<file path="config.mk">
export PLATFORM = asap7
export DESIGN_NAME = perm_deal_ctrl_flat
export DESIGN_NICKNAME = d
export VERILOG_FILES = /design/src/rtl/perm_deal_if.sv /design/src/rtl/perm_deal_ctrl.sv /design/src/flat_wrapper.sv
export SDC_FILE = /design/constraint.sdc
export NUM_CORES = 1
export LEC_CHECK = 0
export BUFFER_PORTS_ARGS = -buffer_cell BUFx2_ASAP7_75t_R
export CAP_MARGIN = 20
export CORE_MARGIN = 2
export CORE_UTILIZATION = 57
export CORNER = BC
export DETAILED_ROUTE_END_ITERATION = 7
export GPL_TIMING_DRIVEN = 0
export PLACE_DENSITY = 0.9
export SLEW_MARGIN = 0
export SYNTH_ARGS = -nofsm -noshare
export SYNTH_HDL_FRONTEND = slang
export SYNTH_SLANG_ARGS = --single-unit
</file>
<file path="constraint.sdc">
# times in ps, capacitances in fF
create_clock -name clk -period 370 [get_ports clk]
set_input_delay 74 -clock clk [delete_from_list [all_inputs] [get_ports clk]]
set_output_delay 74 -clock clk [all_outputs]
set_load 3 [all_outputs]
</file>
<file path="src/rtl/perm_deal_if.sv">
`default_nettype none
// +--------------------------------------------------------------------------+
// | perm_deal_if : deal request/grant and nibble-stream bundle               |
// | Rev 1.0 - initial release                                                |
// +--------------------------------------------------------------------------+
interface perm_deal_if #(
  parameter int NUM_REQ = 4,
  parameter int CNT_W   = 16
);
  logic [63:0]        seq_all;
  logic [NUM_REQ-1:0] req;
  logic [NUM_REQ-1:0] gnt;
  logic [3:0]         out_data;
  logic [3:0]         out_idx;
  logic               out_valid;
  logic               out_ready;
  logic               out_last;
  logic               busy;
  logic [CNT_W-1:0]   deal_cnt;
  logic               perm_err;

  modport master (
    input  seq_all, req, out_ready,
    output gnt, out_data, out_idx, out_valid, out_last, busy, deal_cnt, perm_err
  );

  modport slave (
    output seq_all, req, out_ready,
    input  gnt, out_data, out_idx, out_valid, out_last, busy, deal_cnt, perm_err
  );
endinterface
`default_nettype wire

</file>
<file path="src/rtl/perm_deal_ctrl.sv">
`default_nettype none
// +--------------------------------------------------------------------------+
// | perm_deal_ctrl : round-robin dealer of permutation snapshots, one nibble |
// | per handshake. Optional snapshot checker enabled by PERM_CHECK_EN.       |
// | Rev 1.0 - initial release                                                |
// +--------------------------------------------------------------------------+
module perm_deal_ctrl #(
  parameter int NUM_REQ = 4,
  parameter int CNT_W   = 16
) (
  input  wire logic    clk,
  input  wire logic    rst,
  perm_deal_if.master  bus
);

  localparam int PTR_W = (NUM_REQ > 1) ? $clog2(NUM_REQ) : 1;

  typedef enum logic [0:0] {
    S_IDLE   = 1'b0,
    S_STREAM = 1'b1
  } state_t;

  state_t             r_state;
  logic [PTR_W-1:0]   r_rr;
  logic [63:0]        r_snap;
  logic [NUM_REQ-1:0] r_gnt;
  logic [3:0]         r_idx;
  logic [3:0]         r_data;
  logic               r_valid;
  logic               r_last;
  logic               r_busy;
  logic [CNT_W-1:0]   r_cnt;

  logic               w_found;
  logic [PTR_W-1:0]   w_win;
  logic [NUM_REQ-1:0] w_win_oh;
  logic               w_abort;
  logic               w_done;
  logic [3:0]         w_next_idx;

  function automatic logic [PTR_W-1:0] f_wrap(input int v);
    f_wrap = PTR_W'(v % NUM_REQ);
  endfunction

  // Search upward from the last winner so every requester gets its turn.
  always_comb begin
    w_found = 1'b0;
    w_win   = r_rr;
    for (int k = 1; k <= NUM_REQ; k++) begin
      if (!w_found && bus.req[f_wrap(int'(r_rr) + k)]) begin
        w_found = 1'b1;
        w_win   = f_wrap(int'(r_rr) + k);
      end
    end
  end

  assign w_win_oh   = NUM_REQ'(1) << w_win;
  assign w_abort    = ((r_gnt & bus.req) == '0);
  assign w_done     = !w_abort && bus.out_ready && (r_idx == 4'd15);
  assign w_next_idx = r_idx + 4'd1;

`ifdef PERM_CHECK_EN
  logic [15:0] w_seen;
  logic        w_is_perm;
  logic        r_perm_err;

  // Sixteen nibbles hitting all sixteen values means each appears exactly once.
  always_comb begin
    w_seen = '0;
    for (int i = 0; i < 16; i++) begin
      w_seen[bus.seq_all[4*i +: 4]] = 1'b1;
    end
    w_is_perm = &w_seen;
  end

  assign bus.perm_err = r_perm_err;
`else
  assign bus.perm_err = 1'b0;
`endif

  always_ff @(posedge clk or posedge rst) begin
    if (rst) begin
      r_state <= S_IDLE;
      r_rr    <= PTR_W'(NUM_REQ - 1);
      r_snap  <= '0;
      r_gnt   <= '0;
      r_idx   <= '0;
      r_data  <= '0;
      r_valid <= 1'b0;
      r_last  <= 1'b0;
      r_busy  <= 1'b0;
      r_cnt   <= '0;
`ifdef PERM_CHECK_EN
      r_perm_err <= 1'b0;
`endif
    end else begin
      case (r_state)
        S_IDLE: begin
          if (w_found) begin
            r_state <= S_STREAM;
            r_snap  <= bus.seq_all;
            r_gnt   <= w_win_oh;
            r_rr    <= w_win;
            r_idx   <= '0;
            r_data  <= bus.seq_all[3:0];
            r_last  <= 1'b0;
            r_valid <= 1'b1;
            r_busy  <= 1'b1;
`ifdef PERM_CHECK_EN
            if (!w_is_perm) r_perm_err <= 1'b1;
`endif
          end
        end
        S_STREAM: begin
          // A dropped request wins over a handshake on the same edge.
          if (w_abort || w_done) begin
            if (w_done) r_cnt <= r_cnt + CNT_W'(1);
            r_state <= S_IDLE;
            r_gnt   <= '0;
            r_idx   <= '0;
            r_data  <= '0;
            r_valid <= 1'b0;
            r_last  <= 1'b0;
            r_busy  <= 1'b0;
          end else if (bus.out_ready) begin
            r_idx  <= w_next_idx;
            r_data <= r_snap[{w_next_idx, 2'b00} +: 4];
            r_last <= (w_next_idx == 4'd15);
          end
        end
        default: r_state <= S_IDLE;
      endcase
    end
  end

  assign bus.gnt       = r_gnt;
  assign bus.out_data  = r_data;
  assign bus.out_idx   = r_idx;
  assign bus.out_valid = r_valid;
  assign bus.out_last  = r_last;
  assign bus.busy      = r_busy;
  assign bus.deal_cnt  = r_cnt;

endmodule
`default_nettype wire

</file>
<file path="src/flat_wrapper.sv">
// flat-port wrapper written by rule: the top's interface ports become plain ports
module perm_deal_ctrl_flat 
#(
  parameter int NUM_REQ = 4,
  parameter int CNT_W   = 16
)
  (clk, rst, bus_seq_all, bus_req, bus_out_ready, bus_gnt, bus_out_data, bus_out_idx, bus_out_valid, bus_out_last, bus_busy, bus_deal_cnt, bus_perm_err);
  perm_deal_if #(.NUM_REQ(NUM_REQ), .CNT_W(CNT_W)) bus_i ();
  input  wire logic clk;
  input  wire logic rst;
  input wire logic [$bits(bus_i.seq_all)-1:0] bus_seq_all;
  input wire logic [$bits(bus_i.req)-1:0] bus_req;
  input wire logic [$bits(bus_i.out_ready)-1:0] bus_out_ready;
  output wire logic [$bits(bus_i.gnt)-1:0] bus_gnt;
  output wire logic [$bits(bus_i.out_data)-1:0] bus_out_data;
  output wire logic [$bits(bus_i.out_idx)-1:0] bus_out_idx;
  output wire logic [$bits(bus_i.out_valid)-1:0] bus_out_valid;
  output wire logic [$bits(bus_i.out_last)-1:0] bus_out_last;
  output wire logic [$bits(bus_i.busy)-1:0] bus_busy;
  output wire logic [$bits(bus_i.deal_cnt)-1:0] bus_deal_cnt;
  output wire logic [$bits(bus_i.perm_err)-1:0] bus_perm_err;
  assign bus_i.seq_all = bus_seq_all;
  assign bus_i.req = bus_req;
  assign bus_i.out_ready = bus_out_ready;
  assign bus_gnt = bus_i.gnt;
  assign bus_out_data = bus_i.out_data;
  assign bus_out_idx = bus_i.out_idx;
  assign bus_out_valid = bus_i.out_valid;
  assign bus_out_last = bus_i.out_last;
  assign bus_busy = bus_i.busy;
  assign bus_deal_cnt = bus_i.deal_cnt;
  assign bus_perm_err = bus_i.perm_err;
  perm_deal_ctrl #(.NUM_REQ(NUM_REQ), .CNT_W(CNT_W)) u_core (.clk(clk), .rst(rst), .bus(bus_i));
endmodule
</file>
Word-level counts from Yosys, hierarchy flattened
Cells that the tools add are included.
- register bits: 97
- input bits: 71
- output and inout bits: 32
- add/subtract/negate cells: 6
- $lt $le $gt $ge: 4
- eq/ne operators: 5
- shift-type cells: 2
- muxes and demuxes: 37
- bitwise operators: 2
- reductions and logical operators: 15
- operator list (kind ; count):
    indexed part select 64 x 7 -> 4 bit ; 1
    two-way mux 4 bit ; 8
    case mux 4 bit (2 select lines) ; 3
    adder 16 x 1 -> 16 bit, second input constant ; 1
    two-way mux 1 bit ; 15
    less-than comparator 2 x 3 -> 1 bit, second input constant ; 4
    binary-select mux 1 bit (select 2 bit) ; 4
    == test 4 bit, second input constant ; 2
    two-way mux 2 bit ; 4
    case mux 1 bit (2 select lines) ; 3
    AND reduction 2 bit ; 3
    logical AND 1 bit ; 5
    adder 2 x 1 -> 2 bit, second input constant ; 2
    adder 2 bit, second input constant ; 2
    adder 4 x 1 -> 4 bit, second input constant ; 1
    bitwise AND 4 bit ; 1
    logical NOT 1 bit ; 4
    logical NOT 4 bit ; 1
    << shifter 1 x 2 -> 4 bit, first input constant ; 1
    != test 3 bit, second input constant ; 1
    AND reduction 3 bit ; 1
    != test 2 x 1 -> 1 bit, second input constant ; 1
    != test 2 bit, second input constant ; 1
    logical OR 1 bit ; 1
    inverter 1 bit ; 1

Logic depth before layout (Yosys ltp)
Gate-level depths: netlist of run 1.
- word-level depth: 16
- depth in mapped cells: 7

Worst setup path before layout of run 1
OpenSTA, ideal clock, no wires.
- path type: input -> register
- start point: in bus_req[3]
- end point: reg u_core.r_data[0] (netlist: u_core.bus.out_data[0])
- data arrival time: 219.4 ps
- setup slack: 135.7 ps
- stages: 7
- path buffers: 2
- cells stage by stage: BUFx2 > OR4x1 > BUFx3 > OR2x6 > INVx1 > OR2x2 > AO221x1
- longest elaborated chain between the ends: 14
- elaborated cells on any way between the ends: 29
- those cells by class: 2 x eq/ne; 14 x mux; 1 x bitwise; 12 x reduce/logical
- RTL lines (item ; RTL line ; text):
    start: declaration ; flat_wrapper.sv:12 ; input wire logic [$bits(bus_i.req)-1:0] bus_req;
    binary-select mux 1 bit (select 2 bit) ; perm_deal_ctrl.sv:50 ; if (!w_found && bus.req[f_wrap(int'(r_rr) + k)]) begin
    two-way mux 1 bit (not written as such) ; perm_deal_ctrl.sv:50 ;
    two-way mux 1 bit ; perm_deal_ctrl.sv:50 ;
    logical NOT 1 bit ; perm_deal_ctrl.sv:50 ;
    logical AND 1 bit ; perm_deal_ctrl.sv:50 ;
    two-way mux 1 bit ; perm_deal_ctrl.sv:50 ;
    logical NOT 1 bit ; perm_deal_ctrl.sv:50 ;
    logical AND 1 bit ; perm_deal_ctrl.sv:50 ;
    two-way mux 1 bit ; perm_deal_ctrl.sv:50 ;
    logical NOT 1 bit ; perm_deal_ctrl.sv:50 ;
    logical AND 1 bit ; perm_deal_ctrl.sv:50 ;
    two-way mux 1 bit ; perm_deal_ctrl.sv:50 ;
    != test 2 x 1 -> 1 bit (no line) ; -- ;
    AND reduction 2 bit (no line) ; -- ;
    end signal: assignment ; perm_deal_ctrl.sv:105 ; r_data <= bus.seq_all[3:0];
    end signal: assignment ; perm_deal_ctrl.sv:127 ; r_data <= r_snap[{w_next_idx, 2'b00} +: 4];
    end: declaration ; perm_deal_ctrl.sv:28 ; logic [3:0] r_data;
Several ways; a longest one is shown, not always the timed one. The select of a mux whose other input is x is not followed.
A chain may end at the register's enable or synchronous reset.

Worst setup path after layout of run 1
- start point: reg u_core.r_idx[1] (netlist: u_core.bus.out_idx[1])
- end point: out bus_out_idx[1]
- RTL lines (item ; RTL line ; text):
    start: declaration ; perm_deal_ctrl.sv:27 ; logic [3:0] r_idx;
    start signal: assignment ; perm_deal_ctrl.sv:126 ; r_idx <= w_next_idx;
    end: declaration ; flat_wrapper.sv:16 ; output wire logic [$bits(bus_i.out_idx)-1:0] bus_out_idx;
No word-level cell between the ends.

==> run metrics, run 1 <==
number of max-cap violations 0; DR WL/cell 2.16 um; Worst EP required 296 ps; ys flop type DFFASRHQNx1; LEAKAGE about 0.046 uW; switching power total 661 uW; Root Driver BUFx4; startpoint types flop; Starting Density between 50 and 60%; internal power 1160 uW; first-pass GRT wire length between 2000 and 3000 um; Worst VDD drop around 5.1 mV; Worst-Skew Late Latency a little under 50 ps; sequential-to-total area share from yosys stat 48.6%; RSZ-0062 raised after global routing no; drc violations 0; DR iter-0 viols 187; overall power 1820 uW; gr usage total 8.83%; dpl hpwl 1410 um; die width approximately 16 um; Setup CP Type reg2out; clk_skew approximately 3.3 ps; CP endpoint kind output pin; Final Core Density between 70% and 80%; Comb pwr share between 40% and 50%; remaining antenna violation count 0; CTS tree done; switch share around 36%; power share of the clock group 13.7%; DR vias 5,692; Yosys cell types 38; final max-slew violation count 0; CTS buffer count 9; Core ar. between 100 and 150 um^2; Area contributors post-synth DFFASRHQNx1 (49%), OA21x2 (9.3%), NAND2x1 (6.8%); Syn Inst Count 514; Critical Path Fanout Max 10; CTS H-tree lvls 3; # hold bufs at CTS 0; Final Cycle Share ~70%; vias in the first global route roughly 5.2k; vias per cell around 7; PD cells 19,800 nW/um^2; syn avg cell area 0.147 um^2; Synth top area share 48.6%; Hold WC Path Type in2reg; P&R area growth vs syn 21.8%; Cells after DPL 796; largest area contributor in the netlist DFFASRHQNx1; Worst-Margin Slew about 95 ps; synthesized area approximately 76 um^2; min Tclk post-route around 260 ps; IO Pins about 100; non-filler instance count after layout 811; Clock Path Buffers 2; sequential share of power 39.3%; CP arrival about 180 ps; CTS Sinks between 90 and 100; Final Hold Viols 0; n_diodes 0; DIE HEIGHT 15.5 um; Final setup viols 0; Syn. warnings 1; Worst-path clk slew ~22 ps; final wirelength ~1800 um; # rows 42; placed inst area 90.3 um^2; post-synthesis register bit count a little under 100; largest net degree at the start of global routing 44; total die area ~240 um^2; Final WS setup between 100 and 150 ps; share of cells above drive strength 1 between 30% and 40%; Nets about 800; Final Wtd Congestion 0.595; Post-CTS Setup Inserts 0; status finished clean; FF-to-FF setup slack between 100 and 150 ps; Fmax achieved approximately 3.9 GHz; design area between 90 and 100 um^2; Post-synth ARST share 100%; total congestion overflow 0; Rel. slew slack about 70%; DRT Pass-1 Iters 4; Place WS 116 ps; Gates resized, CTS repair 0; IO Port Bufs 100
-- logic make-up after synthesis --
group	count (synthesis)	synth area share, %
other	2	0.116
XOR/XNOR	14	3.03
buffers and inverters	105	7.86
AO/OA/AOI/OAI	176	25.6
AND/OR/NAND/NOR	120	14.8
flip-flops	97	48.6
-- cell usage after synthesis (2+ instances only) --
| cell type | number |
|---|---|
| XNOR2x1 | 3 |
| AOI22x1 | 4 |
| AOI21x1 | 5 |
| XNOR2x2 | 11 |
| OR3x1 | 17 |
| AO221x1 | 6 |
| OR2x2 | 2 |
| BUFx3 | 6 |
| NAND2x1 | 59 |
| BUFx2 | 28 |
| NOR3x1 | 2 |
| OA211x2 | 19 |
| OA22x2 | 3 |
| BUFx6f | 2 |
| AND4x1 | 6 |
| AO32x1 | 10 |
| OA21x2 | 69 |
| OAI22x1 | 5 |
| OAI21x1 | 6 |
| DFFASRHQNx1 | 97 |
| INVx1 | 68 |
| OR5x1 | 2 |
| NOR2x1 | 7 |
| AOI211x1 | 2 |
| AO21x1 | 39 |
| AND3x1 | 4 |
| AO22x1 | 5 |
| OR4x1 | 11 |
| AND2x2 | 7 |
-- layout make-up --
class,count,area [um^2]
flip-flops and latches,97,36.8
multi-input cells,310,32.9
well taps,84,2.45
clock buffers,12,1.62
repair buffers,102,7.93
plain buffers,37,2.97
inverters,68,2.99
tie cells,98,4.29
fillers,627,37.7
clock inverters,3,0.248
-- sequential cells by signal, indices dropped and copies added (netlist names) --
name / cells
u_core.r_state: 1
u_core.bus.gnt: 4
u_core.r_rr: 2
u_core.r_snap: 64
u_core.bus.out_last: 1
u_core.bus.out_data: 4
u_core.bus.out_valid: 1
u_core.bus.deal_cnt: 16
u_core.bus.out_idx: 4
-- routing by layer --
layer  wire length (um)  vias up  track usage [%]
M1                    -     2066                -
M4                  245       84             2.69
M5                  113        2             4.47
M6                    2        0                0
M3                  808      517             16.6
M2                  585     3023             19.8
M7                    0        -                0
-- path summary, 6_finish.rpt --
kind                                       start                 endpoint  cells past startpoint
hold / removal                    bus_seq_all[6]         u_core.r_snap[6]                      2
setup reg to reg           u_core.bus.out_idx[0]  u_core.bus.deal_cnt[15]                      7
min in group asynchronous                    rst        u_core.r_snap[58]                      2
hold reg to reg                u_core.bus.gnt[0]        u_core.bus.gnt[0]                      1
setup / recovery           u_core.bus.out_idx[1]           bus_out_idx[1]                      4
max in group asynchronous                    rst           u_core.r_rr[1]                      3
-- metrics by stage --
step	TNS (ps)	hold WS, ps
6_report	0	36.0
5_1_grt	0	33.4
4_1_cts	0	35.1
3_5_place_dp	0	38.6
3_3_place_gp	-58.0	38.2
2_1_floorplan	0	37.1
-- placed cells by master, fill, tap and decap left out, drive strengths merged, types with 10 or more instances in the layout --
master,instances
TIEHI,97
OR3,17
AO21,39
AO32,10
BUF,151
DFFASRHQN,97
NAND2,60
OR4,11
OA211,19
INV,71
OA21,69
XNOR2,14
-- power groups by stage --
stage                     clock network, uW  registers [uW]  logic [uW]
after floorplan                           0             713         729
after global placement                    0             728         834
after detailed placement                  0             727         852
after CTS                               251             715         855
after global routing                    263             723         895
final                                   249             715         857
-- critical path, cell delays in order, from the launching register on --
cell,delay (ps)
DFFASRHQNx1,45
BUFx6f,19
BUFx3,24
INVx1,23
BUFx2,23
Note: power is estimated with default switching activity, not from simulation.
==> run 2, diff against run 1 <==
==> constraint.sdc (replaced) <==
# times in ps, capacitances in fF
create_clock -name clk -period 240 [get_ports clk]
set_input_delay 48 -clock clk [delete_from_list [all_inputs] [get_ports clk]]
set_output_delay 48 -clock clk [all_outputs]
set_load 3 [all_outputs]
==> run 2 against run 1 <==
  * Hold slack worse by 26 ps
  * Non-clock buffer count did not move
  * Design area is 0.38% lower
  * Sequential cell count stayed put
  * Clock skew about the same
  * Via count rose by 2.3%
  * Worst setup slack got worse by 100 ps
  * Die area unchanged
  * Total power is 52% higher
  * Largest cell class unchanged
  * Routed wire length up 2.3%
  * Combinational power grew 54%
  * Register-to-register slack got worse by 130 ps
  * Largest power group unchanged
==> run metrics, run 2 (synthesis gave the netlist of run 1 again) <==
P&R area growth vs syn 21.3% (was 21.8%); reg-to-reg critical path startpoint u_core.bus.out_idx[1] (was u_core.bus.out_idx[0]); n_diodes 0 (unchanged); placed inst area 90.3 um^2 (unchanged); status finished clean (unchanged); setup TNS 0 ps (unchanged); Clock Path Buffers 2 (unchanged); Gates resized, CTS repair 0 (unchanged); # hold bufs at CTS 0 (unchanged); vias per cell 7.20 (was 7.02); die width 15.5 um (unchanged); Worst-path clk slew 21 ps (was 22 ps); share of cells above drive strength 1 37.0% (was 37.1%); first-pass GRT wire length 2800 um (was 2740 um); min Tclk post-route 232 ps; M3 wire len 844 um (was 808 um); CTS tree done (unchanged); Core ar. 130 um^2 (unchanged); hold path start bus_seq_all[50] (was bus_seq_all[6]); DIE HEIGHT 15.5 um (unchanged); Rel. slew slack 69.6% (was 70.2%); family with the most delay on the worst path buffers and inverters (unchanged); crit-path cells BUFx6f, BUFx3, INVx1, BUFx2 (unchanged); Seq. cell area 36.8 um^2 (unchanged); Nets 794 (unchanged); IO Pins 103 (unchanged); Root Driver BUFx4 (unchanged); CTS H-tree lvls 3 (unchanged); remaining antenna violation count 0 (unchanged); CTS Sinks 97 (unchanged); Starting Density 58.3% (unchanged); dpl hpwl 1410 um (about the same); DRT Pass-1 Iters 4 (unchanged); clk_skew 3.23 ps (was 3.27 ps); hold slack 9.90 ps (was 36.0 ps); startpoint types flop (unchanged); DR vias 5,823 (was 5,692); CTS buffer count 9 (unchanged); Final setup viols 0 (unchanged); Critical Path Fanout Max 10 (unchanged); max FFs per register 64 (unchanged); CP max stage delay 44 ps (was 45 ps); final max-slew violation count 0 (unchanged); slowest CP cell DFFASRHQNx1 (unchanged); CP arrival 184 ps (about the same); Fmax achieved between 4 and 5 GHz; Final Hold Viols 0 (unchanged); Critical Path Source u_core.bus.out_idx[1] (unchanged); Final Wtd Congestion 0.600 (was 0.595); LEAKAGE 0.0454 uW (was 0.0458 uW); total die area 241 um^2 (unchanged); CP endpoint kind output pin (unchanged); # rows 42 (unchanged); Worst-Margin Slew 97.3 ps (was 95.5 ps); Worst VDD drop 8.11 mV (was 5.06 mV); Worst EP required 192 ps (was 296 ps); vias in the first global route 5,306 (was 5,244); Hold WC Path Type in2reg (unchanged); WP buf/inv 4 (unchanged); M4 Wirelength 257 um (was 245 um); DR iter-0 viols 152 (was 187); Post-CTS Setup Inserts 0 (unchanged); largest net degree at the start of global routing 41 (was 44); # fillers 660 (was 627); highest signal layer in the routed design M5 (was M6); total congestion overflow 0 (unchanged); Top reg by flops u_core.r_snap (unchanged); RSZ-0062 raised after global routing no (unchanged); final wirelength 1800 um (was 1760 um); highest-count cells in the layout ignoring fill and taps BUFx2 (129), DFFASRHQNx1 (97), TIEHIx1 (97) (was BUFx2 (128), DFFASRHQNx1 (97), TIEHIx1 (97)); IO Port Bufs 100 (unchanged); DRT M2 WL 564 um (was 585 um); design area 91.8 um^2 (was 92.1 um^2); number of max-cap violations 0 (unchanged); DR WL/cell 2.22 um (was 2.16 um); Worst-Skew Late Latency 50 ps (about the same); Final Cycle Share a little over nine tenths; Setup CP Type reg2out (unchanged); PD cells 30,100 nW/um^2 (was 19,800 nW/um^2); area of the multi-input gates 32.9 um^2 (unchanged); commonest non-fill, non-tap cell in the layout BUFx2 (unchanged); drc violations 0 (unchanged); gr usage total 8.99% (was 8.83%)
## run 2: final timing paths
kind	depth (start not counted)	slack (ps)	end
min reg2reg	1	39	u_core.bus.gnt[2]
max	4	8	bus_out_idx[1]
max in group asynchronous	4	117	u_core.r_rr[1]
min in group asynchronous	2	16	u_core.r_snap[59]
max reg2reg	7	18	u_core.bus.deal_cnt[12]
min	2	10	u_core.r_snap[50]
## run 2: power breakdown
group / internal, uW / leakage [uW] / total [uW] / switching [uW]
Combinational: 667 / 0.0328 / 1320 / 656
Sequential: 941 / 0.0115 / 1110 / 165
Clock: 151 / 0.00119 / 338 / 187
## run 2: metrics by stage
| stage | cells | total power (uW) | util, % | setup slack (ps) |
|---|---|---|---|---|
| floorplan | 610 | 2220 | - | 31.7 |
| global placement | 794 | 2400 | 69.0 | 12.3 |
| detailed placement | 796 | 2430 | 69.5 | 14.2 |
| CTS | 809 | 2760 | 70.7 | 9.23 |
| global route | 809 | 2850 | 70.7 | 1.86 |
| finish | 809 | 2770 | 70.7 | 8.01 |
## run 2: per-layer routing
metal  vias up  GRT usage [%]
M5           0           4.77
M7           -              0
M6           0              0
M2        3116           19.4
M4          97           3.26
M3         545           17.0
M1        2065              -
## run 2: layout make-up
type	instances	share of cell area, %
flip-flops and latches	97	40.1
inverters	68	3.26
multi-input cells	310	35.8
plain buffers	37	3.24
clock buffers	13	1.65
well taps	84	2.67
repair buffers	102	8.64
tie cells	98	4.67
==> run 3, diff against run 2 <==
--- a/config.mk
+++ b/config.mk
@@ -7,7 +7,6 @@
 export LEC_CHECK = 0
 export BUFFER_PORTS_ARGS = -buffer_cell BUFx2_ASAP7_75t_R
 export CAP_MARGIN = 20
-export CORE_MARGIN = 2
 export CORE_UTILIZATION = 57
 export CORNER = BC
 export DETAILED_ROUTE_END_ITERATION = 7
==> run 3 against run 2 <==
  * Clock power is 13% higher
  * Sequential cell count unchanged
  * Clock-buffer cell count grew 2
  * Worst setup slack worse by 1.3 ps
  * Hold slack improved by 0.49 ps
  * Largest power group unchanged
  * Critical path depth unchanged
  * Largest cell class unchanged
  * Design area is 0.76% higher
  * Combinational power about the same
  * Total power is 1.4% higher
  * Clock skew decreased by 0.21 ps
==> run metrics, run 3 (synthesis gave the netlist of run 1 again) <==
status finished clean (unchanged); n_diodes 0 (unchanged); dpl hpwl 1290 um (was 1410 um); die width 13.5 um (was 15.5 um); total die area 183 um^2 (was 241 um^2); Worst-Margin Slew 84.0 ps (was 97.3 ps); CP endpoint bus_out_idx[1] (unchanged); Comb pwr share 47.2% (was 47.8%); vias in the first global route 5,273 (was 5,306); PD cells 30,300 nW/um^2 (was 30,100 nW/um^2); reg2reg path depth 7 (unchanged); DIE HEIGHT 13.5 um (was 15.5 um); Nets 795 (was 794); Critical Path Fanout Max 10 (unchanged); final max-slew violation count 0 (unchanged); drc violations 0 (unchanged); CTS H-tree lvls 3 (unchanged); Setup CP Type reg2out (unchanged); min Tclk post-route 233 ps (was 232 ps); Worst-path clk slew 20 ps (was 21 ps); switch share 36.0% (was 36.4%); Top reg by flops u_core.r_snap (unchanged); largest net degree at the start of global routing 28 (was 41); switching power total 1010 uW (about the same); Root Driver BUFx4 (unchanged); placed inst area 90.6 um^2 (was 90.3 um^2); total congestion overflow 0 (unchanged); Gates resized, CTS repair 0 (unchanged); LEAKAGE 0.0461 uW (was 0.0454 uW); Critical Path Source u_core.bus.out_idx[1] (unchanged); P&R area growth vs syn 22.2% (was 21.3%); CTS Sinks 97 (unchanged); IO Pins 103 (unchanged); IO Port Bufs 100 (unchanged); setup TNS 0 ps (unchanged); Core ar. 130 um^2 (unchanged); startpoint types flop (unchanged); commonest non-fill, non-tap cell in the layout BUFx2 (unchanged); final wirelength 1660 um (was 1800 um); Final Wtd Congestion 0.597 (was 0.600); FF-to-FF setup slack 19 ps (was 18 ps); CP endpoint kind output pin (unchanged); # rows 42 (unchanged); remaining antenna violation count 0 (unchanged); DRT Pass-1 Iters 4 (unchanged); CTS buffer count 9 (unchanged); Hold WC Path Type in2reg (unchanged); sequential share of power 39.2% (was 40.0%); Final Hold Viols 0 (unchanged); CTS tree done (unchanged); power share of the clock group 13.6% (was 12.2%); Place WS 13.4 ps (was 14.2 ps); worst r2r dst u_core.bus.deal_cnt[14] (was u_core.bus.deal_cnt[12]); Rel. slew slack 73.7% (was 69.6%); Starting Density 58.3% (unchanged); Fmax achieved 4.29 GHz (was 4.31 GHz); highest-count cells in the layout ignoring fill and taps BUFx2 (130), DFFASRHQNx1 (97), TIEHIx1 (97) (was BUFx2 (129), DFFASRHQNx1 (97), TIEHIx1 (97)); DR vias 5,756 (was 5,823); Worst VDD drop 8.32 mV (was 8.11 mV); gr usage total 11.4% (was 8.99%); number of max-cap violations 0 (unchanged); Post-CTS Setup Inserts 0 (unchanged); Final setup viols 0 (unchanged); CP arrival 185 ps (was 184 ps); Final WS setup 6.67 ps (was 8.01 ps); max FFs per register 64 (unchanged); Final Core Density 71.2% (was 70.7%); clk_skew 3.02 ps (was 3.23 ps); reg-to-reg critical path startpoint u_core.bus.out_idx[0] (was u_core.bus.out_idx[1]); share of cells above drive strength 1 37.3% (was 37.0%); Worst EP required 192 ps (about the same); DR WL/cell 2.04 um (was 2.22 um); internal power 1800 uW (was 1760 uW); # hold bufs at CTS 0 (unchanged); first-pass GRT wire length 2600 um (was 2800 um); Clock Path Buffers 2 (unchanged); vias per cell 7.08 (was 7.20); design area 92.5 um^2 (was 91.8 um^2); RSZ-0062 raised after global routing no (unchanged); DR iter-0 viols 260 (was 152); Worst-Skew Late Latency 49 ps (was 50 ps); Final Cycle Share 97.2% (was 96.7%)
## run 3: cell count changes in the layout (fill, tap and decap cells not counted)
cell | previous run | this run
BUFx12 | 0 | 1
BUFx16f | 2 | 3
BUFx2 | 129 | 130
INVx3 | 0 | 1
## run 3: layout make-up
type                            count  area [um^2]
Fill cell                         639         37.3
Tap cell                           84         2.45
Clock inverter                      1       0.0729
Timing Repair Buffer              103         8.25
Multi-Input combinational cell    310         32.9
Inverter                           68         2.99
Tie cell                           98         4.29
Clock buffer                       15         1.82
Buffer                             37         2.97
Sequential cell                    97         36.8
## run 3: worst min path at each step
stage	slack, ps	depth (start not counted)	start	end
floorplan	37	1	u_core.bus.out_valid	u_core.bus.out_valid
global placement	38	1	u_core.bus.out_valid	u_core.bus.out_valid
detailed placement	38	1	u_core.bus.out_valid	u_core.bus.out_valid
CTS	10	2	bus_seq_all[37]	u_core.r_snap[37]
global route	7	2	bus_seq_all[38]	u_core.r_snap[38]
finish	10	2	bus_seq_all[45]	u_core.r_snap[45]
## run 3: per-layer routing
layer | global-route usage [%] | part of all wire, % | vias to the layer above | wire length [um]
M1 | - | - | 2070 | -
M2 | 26.3 | 32 | 3075 | 523
M3 | 22.4 | 49 | 518 | 804
M4 | 3.14 | 15 | 91 | 242
M5 | 4.43 | 5.1 | 2 | 85
M6 | 0 | 0 | 0 | 0
M7 | 0 | 0 | - | 0
## run 3: power groups by stage
stage	clock network (uW)	logic, uW	registers, uW
5_1_grt	399	1380	1110
3_5_place_dp	0	1310	1120
2_1_floorplan	0	1120	1100
3_3_place_gp	0	1280	1120
6_report	382	1320	1100
4_1_cts	382	1320	1100
## run 3: critical path: stages (launching register included)
cell and delay (ps):
DFFASRHQNx1 44, BUFx6f 19, BUFx3 23, INVx1 24
BUFx2 23
## run 3: stage by stage
stage | hold WS [ps] | cells | power [uW]
after global placement | 38.1 | 794 | 2400
after global routing | 7.14 | 813 | 2890
after floorplan | 37.1 | 610 | 2220
final | 10.4 | 813 | 2810
after CTS | 9.86 | 813 | 2800
after detailed placement | 38.5 | 797 | 2430
